### src/rtl/vga_timing_pkg.sv
// Default 640x480 @ 60 Hz raster constants and shared coordinate helpers.
package vga_timing_pkg;

  localparam int unsigned H_VISIBLE = 640;
  localparam int unsigned H_FP      = 16;
  localparam int unsigned H_SYNC    = 96;
  localparam int unsigned H_BP      = 48;

  localparam int unsigned V_VISIBLE = 480;
  localparam int unsigned V_FP      = 10;
  localparam int unsigned V_SYNC    = 2;
  localparam int unsigned V_BP      = 33;

  localparam int unsigned H_TOTAL = H_VISIBLE + H_FP + H_SYNC + H_BP;
  localparam int unsigned V_TOTAL = V_VISIBLE + V_FP + V_SYNC + V_BP;

  // Totals on either axis must fit in this width.
  localparam int unsigned CoordW = 10;

  typedef logic [CoordW-1:0] coord_t;

  // Half-open window test: lo <= v < hi.
  function automatic logic in_window(coord_t v, coord_t lo, coord_t hi);
    return (v >= lo) && (v < hi);
  endfunction

endpackage

### src/rtl/vga_axis_counter.sv
// One raster axis: wrapping position counter with registered active-low sync.
// 'active' describes the count about to be loaded, so the parent can register it in step.
module vga_axis_counter
  import vga_timing_pkg::*;
#(
  parameter int unsigned VISIBLE = 640,
  parameter int unsigned FP      = 16,
  parameter int unsigned SYNC    = 96,
  parameter int unsigned BP      = 48
) (
  input  logic              vga_clk,
  input  logic              reset,
  input  logic              advance,
  output logic [CoordW-1:0] count,
  output logic              active,
  output logic              sync_n,
  output logic              wrap
);

  localparam int unsigned Total = VISIBLE + FP + SYNC + BP;

  localparam coord_t Last      = coord_t'(Total - 1);
  localparam coord_t VisEnd    = coord_t'(VISIBLE);
  localparam coord_t SyncStart = coord_t'(VISIBLE + FP);
  localparam coord_t SyncEnd   = coord_t'(VISIBLE + FP + SYNC);

  coord_t count_q, count_d;
  logic   sync_n_q, sync_n_d;

  assign wrap = advance && (count_q == Last);

  always_comb begin
    count_d = count_q;
    if (advance) begin
      count_d = (count_q == Last) ? '0 : count_q + coord_t'(1);
    end
    sync_n_d = !in_window(count_d, SyncStart, SyncEnd);
  end

  // Reset parks the axis on its last position so the first free-running edge lands on 0.
  always_ff @(posedge vga_clk) begin
    if (reset) begin
      count_q  <= Last;
      sync_n_q <= 1'b1;
    end else begin
      count_q  <= count_d;
      sync_n_q <= sync_n_d;
    end
  end

  assign count  = count_q;
  assign sync_n = sync_n_q;
  assign active = count_d < VisEnd;

endmodule

### src/rtl/vga_timing_gen.sv
// VGA raster timing generator: registered DrawX/DrawY, blank, hs/vs and frame_start.
// Optional VGA_FRAME_COUNT_EN adds an 8-bit frame counter output.
module vga_timing_gen #(
  parameter int unsigned H_VISIBLE = vga_timing_pkg::H_VISIBLE,
  parameter int unsigned H_FP      = vga_timing_pkg::H_FP,
  parameter int unsigned H_SYNC    = vga_timing_pkg::H_SYNC,
  parameter int unsigned H_BP      = vga_timing_pkg::H_BP,
  parameter int unsigned V_VISIBLE = vga_timing_pkg::V_VISIBLE,
  parameter int unsigned V_FP      = vga_timing_pkg::V_FP,
  parameter int unsigned V_SYNC    = vga_timing_pkg::V_SYNC,
  parameter int unsigned V_BP      = vga_timing_pkg::V_BP
) (
  input  logic       vga_clk,
  input  logic       reset,
  output logic [9:0] DrawX,
  output logic [9:0] DrawY,
  output logic       blank,
  output logic       hs,
  output logic       vs,
  output logic       frame_start
`ifdef VGA_FRAME_COUNT_EN
  ,
  output logic [7:0] frame_count
`endif
);

  import vga_timing_pkg::*;

  logic h_active, h_wrap;
  logic v_active, v_wrap;

  vga_axis_counter #(
    .VISIBLE (H_VISIBLE),
    .FP      (H_FP),
    .SYNC    (H_SYNC),
    .BP      (H_BP)
  ) u_h_axis (
    .vga_clk (vga_clk),
    .reset   (reset),
    .advance (1'b1),
    .count   (DrawX),
    .active  (h_active),
    .sync_n  (hs),
    .wrap    (h_wrap)
  );

  vga_axis_counter #(
    .VISIBLE (V_VISIBLE),
    .FP      (V_FP),
    .SYNC    (V_SYNC),
    .BP      (V_BP)
  ) u_v_axis (
    .vga_clk (vga_clk),
    .reset   (reset),
    .advance (h_wrap),
    .count   (DrawY),
    .active  (v_active),
    .sync_n  (vs),
    .wrap    (v_wrap)
  );

  logic blank_q, blank_d;
  logic frame_start_q, frame_start_d;

  // v_wrap fires exactly on the edge that moves the raster to (0, 0).
  always_comb begin
    blank_d       = h_active && v_active;
    frame_start_d = v_wrap;
  end

  always_ff @(posedge vga_clk) begin
    if (reset) begin
      blank_q       <= 1'b0;
      frame_start_q <= 1'b0;
    end else begin
      blank_q       <= blank_d;
      frame_start_q <= frame_start_d;
    end
  end

  assign blank       = blank_q;
  assign frame_start = frame_start_q;

`ifdef VGA_FRAME_COUNT_EN
  logic [7:0] frame_count_q, frame_count_d;

  always_comb begin
    frame_count_d = frame_count_q;
    if (frame_start_d) begin
      frame_count_d = frame_count_q + 8'd1;
    end
  end

  always_ff @(posedge vga_clk) begin
    if (reset) begin
      frame_count_q <= 8'd0;
    end else begin
      frame_count_q <= frame_count_d;
    end
  end

  assign frame_count = frame_count_q;
`endif

endmodule
### config.mk
export PLATFORM = asap7
export DESIGN_NAME = vga_timing_gen
export DESIGN_NICKNAME = d
export VERILOG_FILES = /design/src/rtl/vga_timing_pkg.sv /design/src/rtl/vga_axis_counter.sv /design/src/rtl/vga_timing_gen.sv
export SDC_FILE = /design/constraint.sdc
export NUM_CORES = 1
export LEC_CHECK = 0
export BUFFER_PORTS_ARGS = -buffer_cell BUFx2_ASAP7_75t_R
export CAP_MARGIN = 0
export CORE_UTILIZATION = 35
export CORNER = BC
export CTS_CLUSTER_SIZE = 25
export DETAILED_ROUTE_END_ITERATION = 6
export GPL_ROUTABILITY_DRIVEN = 1
export PLACE_DENSITY_LB_ADDON = 0.1
export SETUP_SLACK_MARGIN = 20.0
export SKIP_CTS_REPAIR_TIMING = 1
export SYNTH_ARGS = -nofsm -noshare
export SYNTH_HDL_FRONTEND = slang
export SYNTH_HIERARCHICAL = 1
export SYNTH_MINIMUM_KEEP_SIZE = 0
export SYNTH_SLANG_ARGS = --single-unit
### constraint.sdc
# times in ps, capacitances in fF
create_clock -name vga_clk -period 600 [get_ports vga_clk]
set_clock_uncertainty 5 [all_clocks]
set_input_delay 180 -clock vga_clk [delete_from_list [all_inputs] [get_ports vga_clk]]
set_output_delay 180 -clock vga_clk [all_outputs]
set_load 2 [all_outputs]
==> flow_summary.toml, run 1 <==
[run_status]
status = "finished clean"

[timing]
hold_viol_final = 0
grt_setup_unrepaired = "no"
finalWorstSetupSlack_ps = 276
tns_ps = 0
worst_pin_slew_ps = 65.3
maxSlewHeadroom_pct = 79.6
max_freq_mhz = 3090
setup_violations = 0
drv_slew = 0
min_period_over_period_pct = 53.9
period_minus_slack_ps = 324

[hold_path]
hp-start = "u_v_axis/count[4]"
holdPathEnd = "u_v_axis/count[4]"
hp-class = "reg2reg"
hold_depth = 2

[die]
num_rows = 26
start_util_pct = 36.4
fp.dieW_microns = 9.24
top_level_ports = 26
core_area_sq_um = 50.4
die_area_sq_um = 85.4
dieHeight_microns = 9.24

[critical_path]
cpPeakStageDelay_ps = 65
r2r_slack_ps = 280
cp_cell_sequence = "INVx1 > BUFx2"
arrival_ps = 139
r2r-end = "blank"
slowest_stage = "DFFHQNx1"
r2r-start = "u_h_axis/count[3]"
criticalPathCategory = "reg2out"
crit_required_ps = 415
cp_max_fo = 11
cp-start-kind = "register"
endpoint_kind = "output port"
rr_worst_depth = 9

[global_route]
grt_pass1_vias = 1316
grt_pass1_wl_microns = 585
overflow = 0
grt_use_m4_pct = 1.57
gr-usage-m3_pct = 9.28
grt_max_degree = 16
track_usage_pct = 5.24
global_route.usage.m2_pct = 12.5
top_usage_layer = "M2"

[route]
viasPerCell = 5.79
drt_iter0_drc = 30
wl_m4_microns = 24
num_vias = 1325
dr.pass1.iters = 3
drt-total-wl_microns = 336
drc = 0
drt-m2-wl_microns = 149
detail-route-antenna-nets = 0
m3_length_microns = 148
wl_per_cell_microns = 1.47

[placed_design]
gp_congestion = 0.495
port_buffers = 25
dp_hpwl_microns = 263
pre_cts_slack_ps = 280

[clocking]
cts_buffer_depth = 2
clk_latency_ps = 36
root_buffer = "BUFx2"
htree_levels = 1
cts_tree = "built"
cts_made_buffers = 3
cts.sinks = 24
path_clk_slew_ps = 31

[yosys]
ys_ff_latch = 24
ys_top_cells_by_count = "INVx1 (29), DFFHQNx1 (24), AND3x1 (11)"
synth_area_leaders = "DFFHQNx1 (38%), INVx1 (6.9%), AND3x1 (5.2%)"
seq_area_frac_synth_pct = 38.2
async_flop_share_pct = 0
yosysTopAreaCellShare_pct = 38.2
syn_avg_cell_area_sq_um = 0.121
ys_warn_count = 34
yosysMostFrequentCell = "INVx1"
yosys_most_used_dff = "DFFHQNx1"
yosysUniqueCellTypes = 30
synth.largest_area_cell = "DFFHQNx1"
syn_area_sq_um = 18.3
syn_inst = 151

[final_layout]
fillCellCount = 270
multiInputGateArea_sq_um = 9.45
finalNetCount = 180
area.sequential_sq_um = 7.00
syn2layout_area_growth_pct = 17.6
diodes = 0
drive_gt1_share_pct = 29.9

[power_and_ir_drop]
p_sw_uw = 46.2
powerDensity_nw_per_um2 = 6740
internal-power_uw = 99.2
p_seq_share_pct = 50.8
p_sw_share_pct = 31.8
power.leakage_uw = 0.0137
combPwrFrac_pct = 28.4
clkPwrFrac_pct = 20.8
ir_worst_vdd_v = 0.00128

[job]
drv_cap = 0
==> layout make-up <==
type	instances	share of cell area, %
timing repair buffer	25	8.45
inverter	30	6.15
tap	52	7.03
tie	3	0.608
multi-input combinational	91	43.8
clock buffer	4	1.55
sequential	24	32.4
==> state kept, by name (all words and copies together), names as in the netlist <==
| name | flops |
|---|---|
| u_h_axis/sync_n | 1 |
| blank | 1 |
| u_h_axis/count | 10 |
| u_v_axis/count | 10 |
| frame_start | 1 |
| u_v_axis/sync_n | 1 |
==> how the worst max path moves through the flow <==
stage | slack [ps] | cells after the start | from | end
floorplan | 306 | 10 | u_h_axis/count[3] | blank
global placement | 285 | 9 | u_h_axis/count[3] | blank
detailed placement | 280 | 9 | u_h_axis/count[3] | blank
CTS | 276 | 2 | u_h_axis/count[5] | DrawX[5]
global route | 270 | 9 | u_h_axis/count[3] | blank
finish | 276 | 2 | u_h_axis/count[5] | DrawX[5]
==> worst max-delay path, delay by kind of cell, from the launching register on <==
kind,cells,cell delay (ps)
buf+inv,2,35
flops,1,65
==> cells by family (layout without fill, tap and decap cells) <==
logic type / count (synthesis) / count (layout) / synth area share (%)
flops: 24 / 24 / 38.2
xor+xnor: 9 / 9 / 8.03
simple gates: 62 / 62 / 31.6
other cells: 1 / 3 / 0.238
compound gates: 20 / 20 / 11.8
buf+inv: 35 / 59 / 10.1
==> through the flow <==
| stage | instances | hold slack [ps] | util, % | power (uW) | area (sq um) |
|---|---|---|---|---|---|
| finish | 229 | 48.5 | 42.8 | 145 | 21.6 |
| global route | 229 | 52.1 | 42.8 | 150 | 21.6 |
| CTS | 229 | 48.5 | 42.8 | 146 | 21.6 |
| detailed placement | 225 | 47.4 | 42.1 | 118 | 21.2 |
| global placement | 225 | 47.7 | 42.1 | 117 | 21.2 |
| floorplan | 153 | 45.0 | - | 110 | 18.4 |
==> cell usage in the layout (no fill, tap or decap) <==
cell type,instances
AND2x2,3
AND3x1,11
AND3x2,1
AND4x1,3
AND4x2,1
AND5x1,1
AO21x1,9
AO221x1,2
AOI211x1,1
BUFx2,28
BUFx4f,1
DFFHQNx1,24
INVx1,29
INVx2,1
NAND2x1,10
NOR2x1,6
OA21x2,3
OA22x2,1
OAI21x1,4
OR2x2,4
OR3x1,8
OR3x2,2
OR4x1,8
OR4x2,1
OR5x1,3
TIEHIx1,3
XNOR2x1,2
XNOR2x2,5
XOR2x2,2
==> metal layers <==
metal	vias to the layer above	part of all wire, %
M7	-	0
M6	0	0
M5	0	3.9
M4	15	7.1
M3	64	44
M2	698	44
M1	548	-
==> power by group through the flow <==
| stage | Clock [uW] | Combinational, uW | Sequential, uW |
|---|---|---|---|
| final | 30.2 | 41.3 | 73.9 |
| after global routing | 32.1 | 43.4 | 74.5 |
| after CTS | 30.5 | 41.5 | 73.9 |
| after detailed placement | 0 | 41.4 | 76.3 |
| after global placement | 0 | 41.2 | 76.3 |
| after floorplan | 0 | 36.4 | 74.0 |
No activity file was read; power rests on OpenSTA's default activity.
==> run 2, diff against run 1 <==
==> constraint.sdc (replaced) <==
# times in ps, capacitances in fF
create_clock -name vga_clk -period 320 [get_ports vga_clk]
set_clock_uncertainty 5 [all_clocks]
set_input_delay 96 -clock vga_clk [delete_from_list [all_inputs] [get_ports vga_clk]]
set_output_delay 96 -clock vga_clk [all_outputs]
set_load 2 [all_outputs]
==> flow_summary.toml, run 2 (synthesis results as in run 1) <==
[critical_path]
cp-start-kind = "register"
cp_max_fo = 6
crit_required_ps = 344
criticalPathCategory = "reg2reg"
arrival_ps = 311
endpoint_kind = "register"

[route]
wl_m4_microns = 31
num_vias = 1327
drt-m2-wl_microns = 149
wl_per_cell_microns = 1.45
drt_iter0_drc = 26
m3_length_microns = 150
detail-route-antenna-nets = 0
drc = 0
dr.pass1.iters = 3
viasPerCell = 5.67
drt-total-wl_microns = 339

[die]
top_level_ports = 26
die_area_sq_um = 85.4
dieHeight_microns = 9.24
num_rows = 26
fp.dieW_microns = 9.24
start_util_pct = 36.4
core_area_sq_um = 50.4

[clocking]
root_buffer = "BUFx2"
cts_made_buffers = 3
htree_levels = 1
cts_buffer_depth = 2
clk_latency_ps = 36
path_clk_slew_ps = 32
cts.sinks = 24
cts_tree = "built"

[timing]
grt_setup_unrepaired = "no"
whs_ps = 48.3
period_minus_slack_ps = 287
maxSlewHeadroom_pct = 84.6
min_period_over_period_pct = 89.8
worst_pin_slew_ps = 49.3
hold_viol_final = 0
max_freq_mhz = 3480
setup_violations = 0
tns_ps = 0
drv_slew = 0

[power_and_ir_drop]
power.leakage_uw = 0.0143
internal-power_uw = 189
power.total_uw = 275
p_sw_uw = 86.4
clkPwrFrac_pct = 20.5
p_sw_share_pct = 31.4
powerDensity_nw_per_um2 = 12500
p_seq_share_pct = 48.9
combPwrFrac_pct = 30.6
ir_worst_vdd_v = 0.00267

[job]
drv_cap = 0

[hold_path]
hp-class = "reg2reg"

[final_layout]
finalNetCount = 185
final_cell_area_sq_um = 22.0
drive_gt1_share_pct = 31.9
mostFrequentLayoutCells = "INVx1 (29), BUFx2 (28), DFFHQNx1 (24), AND3x1 (11), NAND2x1 (10)"
syn2layout_area_growth_pct = 20.0
diodes = 0
utilization_pct = 43.7
final_common_cell = "INVx1"

[placed_design]
dp_hpwl_microns = 261
port_buffers = 25
gp_congestion = 0.502
place_area_sq_um = 21.7

[run_status]
status = "finished clean"

[global_route]
grt_pass1_wl_microns = 557
grt_max_degree = 16
grt_pass1_vias = 1275
track_usage_pct = 4.96
overflow = 0
[run 2: cell type report]
class / instances / area, sq um
repair buffers: 30 / 2.26
inverters: 30 / 1.33
clock buffers: 4 / 0.335
well taps: 52 / 1.52
tie cells: 3 / 0.131
multi-input cells: 91 / 9.45
flip-flops and latches: 24 / 7.00
fillers: 285 / 28.4
[run 2: worst max-delay path, cell delays in order (launching register included)]
cell and delay (ps):
DFFHQNx1 56, INVx1 18, OR4x1 35, NOR2x1 21, INVx1 14, OR4x1 36
OR4x1 36, XNOR2x2 23, OA21x2 14, AND3x2 19
[run 2: power groups by stage]
stage          Combinational (uW)  Clock, uW  Sequential (uW)
3_3_place_gp                 84.2          0              139
3_5_place_dp                 84.6          0              139
4_1_cts                      84.9       57.5              135
2_1_floorplan                68.3          0              139
5_1_grt                      88.4       60.3              136
6_report                     84.2       56.3              135
[run 2: through the flow]
stage	setup WS, ps	cells
floorplan	25.9	153
global placement	36.0	230
detailed placement	32.9	230
CTS	33.0	234
global route	24.2	234
finish	32.5	234
[run 2: path summary, 6_finish.rpt]
path / cells past startpoint / from / slack [ps] / to
max: 9 / u_h_axis/count[7] / 33 / blank
min: 2 / u_v_axis/count[3] / 48 / u_v_axis/count[4]
max reg2reg: 9 / u_h_axis/count[7] / 33 / blank
min reg2reg: 2 / u_v_axis/count[3] / 48 / u_v_axis/count[4]
[run 2: routing by layer]
| layer | vias up | GRT usage [%] | part of all wire (%) |
|---|---|---|---|
| M5 | 0 | 1.19 | 2.4 |
| M7 | - | 0 | 0 |
| M4 | 13 | 1.85 | 9.1 |
| M3 | 65 | 8.99 | 44 |
| M1 | 557 | - | - |
| M6 | 0 | 0 | 0 |
| M2 | 692 | 12.1 | 44 |
==> run 3, diff against run 2 <==
--- a/config.mk
+++ b/config.mk
@@ -7,12 +7,12 @@
 export LEC_CHECK = 0
 export BUFFER_PORTS_ARGS = -buffer_cell BUFx2_ASAP7_75t_R
 export CAP_MARGIN = 0
-export CORE_UTILIZATION = 35
+export CORE_UTILIZATION = 50
 export CORNER = BC
 export CTS_CLUSTER_SIZE = 25
 export DETAILED_ROUTE_END_ITERATION = 6
 export GPL_ROUTABILITY_DRIVEN = 1
-export PLACE_DENSITY_LB_ADDON = 0.1
+export PLACE_DENSITY = 0.82
 export SETUP_SLACK_MARGIN = 20.0
 export SKIP_CTS_REPAIR_TIMING = 1
 export SYNTH_ARGS = -nofsm -noshare
==> flow_summary.toml, run 3 (synthesis results as in run 1) <==
[job]
drv_cap = 0

[placed_design]
port_buffers = 25
dpl.cell_count = 222
dp_hpwl_microns = 247
gp_congestion = 0.526
pre_cts_slack_ps = 32.4
place_area_sq_um = 21.4

[timing]
period_minus_slack_ps = 291
drv_slew = 0
max_freq_mhz = 3430
worst_pin_slew_ps = 48.0
min_period_over_period_pct = 91.1
finalWorstSetupSlack_ps = 28.6
hold_viol_final = 0
grt_setup_unrepaired = "no"
maxSlewHeadroom_pct = 85.0
tns_ps = 0
setup_violations = 0

[global_route]
track_usage_pct = 6.18
grt_max_degree = 16
overflow = 0
grt_pass1_vias = 1281
grt_pass1_wl_microns = 535

[die]
start_util_pct = 51.5
num_rows = 22
dieHeight_microns = 8.06
core_area_sq_um = 35.6
fp.dieW_microns = 8.06
die_area_sq_um = 64.9
top_level_ports = 26

[power_and_ir_drop]
p_sw_share_pct = 32.2
internal-power_uw = 183
p_sw_uw = 86.8
p_seq_share_pct = 49.9
power.leakage_uw = 0.0142
ir_worst_vdd_v = 0.00334
combPwrFrac_pct = 31.1
power.total_uw = 270
clkPwrFrac_pct = 18.9
powerDensity_nw_per_um2 = 12400

[route]
num_vias = 1401
drt_iter0_drc = 38
m3_length_microns = 156
detail-route-antenna-nets = 0
drc = 0
drt-total-wl_microns = 318
wl_m4_microns = 30
viasPerCell = 6.20
drt-m2-wl_microns = 117
dr.pass1.iters = 2
wl_per_cell_microns = 1.41

[critical_path]
cp.buffers_inverters = 2
arrival_ps = 316
cp-start-kind = "register"
criticalPathCategory = "reg2reg"
crit_path_frequent_cell = "OR4x1"
cp_cell_sequence = "INVx1 > OR4x1 > NOR2x1 > INVx1 > OR4x1 > OR4x1 > XNOR2x2 > OA21x2 > AND3x2"
cpPeakStageDelay_ps = 57
cpLargestDelayFamily = "simple AND/OR/NAND/NOR gates"
slowest_stage = "DFFHQNx1"
crit_required_ps = 344
cp_max_fo = 6
endpoint_kind = "register"

[final_layout]
final_common_cell = "INVx1"
diodes = 0
final_cell_area_sq_um = 21.7
mostFrequentLayoutCells = "INVx1 (29), BUFx2 (28), DFFHQNx1 (24), AND3x1 (11), NAND2x1 (10)"
drive_gt1_share_pct = 31.9
finalNetCount = 185
stdcell_count = 226
syn2layout_area_growth_pct = 18.5

[clocking]
cts_made_buffers = 3
htree_levels = 1
cts_tree = "built"
cts_buffer_depth = 2
root_buffer = "BUFx2"
path_clk_slew_ps = 32
clk_latency_ps = 37
cts.sinks = 24

[hold_path]
hp-class = "reg2reg"

[run_status]
status = "finished clean"
[run 3: changes by cell type in the layout (fill, tap and decap cells not counted)]
| cell | delta |
|---|---|
| BUFx4f | -1 |
| INVx3 | +1 |
[run 3: final timing paths]
check,startpoint,endpoint,slack [ps],cells past startpoint
setup / recovery,u_h_axis/count[7],blank,29,9
hold / removal,u_v_axis/count[3],u_v_axis/count[4],50,2
setup reg to reg,u_h_axis/count[7],blank,29,9
hold reg to reg,u_v_axis/count[3],u_v_axis/count[4],50,2
[run 3: metal layers]
layer  up-vias  GRT usage [%]  part of all wire [%]
M2         734           13.5                    37
M5           0           2.58                   4.4
M6           0              0                     0
M3          89           12.3                    49
M7           -              0                     0
M4          21           1.83                   9.4
M1         557              -                     -
[run 3: power groups by stage]
stage / registers, uW / clock network (uW) / logic (uW)
after floorplan: 139 / 0 / 68.3
after global placement: 139 / 0 / 83.4
after detailed placement: 139 / 0 / 83.9
after CTS: 135 / 51.5 / 84.2
after global routing: 136 / 54.4 / 87.4
final: 135 / 51.2 / 84.0
[run 3: worst reg2reg max path: stages, from the launching register on]
cell and delay, ps:
DFFHQNx1 57, INVx1 19, OR4x1 35, NOR2x1 22, INVx1 15, OR4x1 37, OR4x1 36, XNOR2x2 24
OA21x2 14, AND3x2 19
[run 3: layout make-up]
cell class	instances	area (sq um)
clock buffers	3	0.219
clock inverters	1	0.0729
fillers	198	13.9
inverters	30	1.33
multi-input cells	91	9.45
flip-flops and latches	24	7.00
well taps	44	1.28
tie cells	3	0.131
repair buffers	30	2.26
[run 3: through the flow]
stage	hold WS, ps	util [%]
floorplan	45.0	-
global placement	46.9	60.2
detailed placement	47.8	60.2
CTS	48.9	61.1
global route	52.1	61.1
finish	49.6	61.1
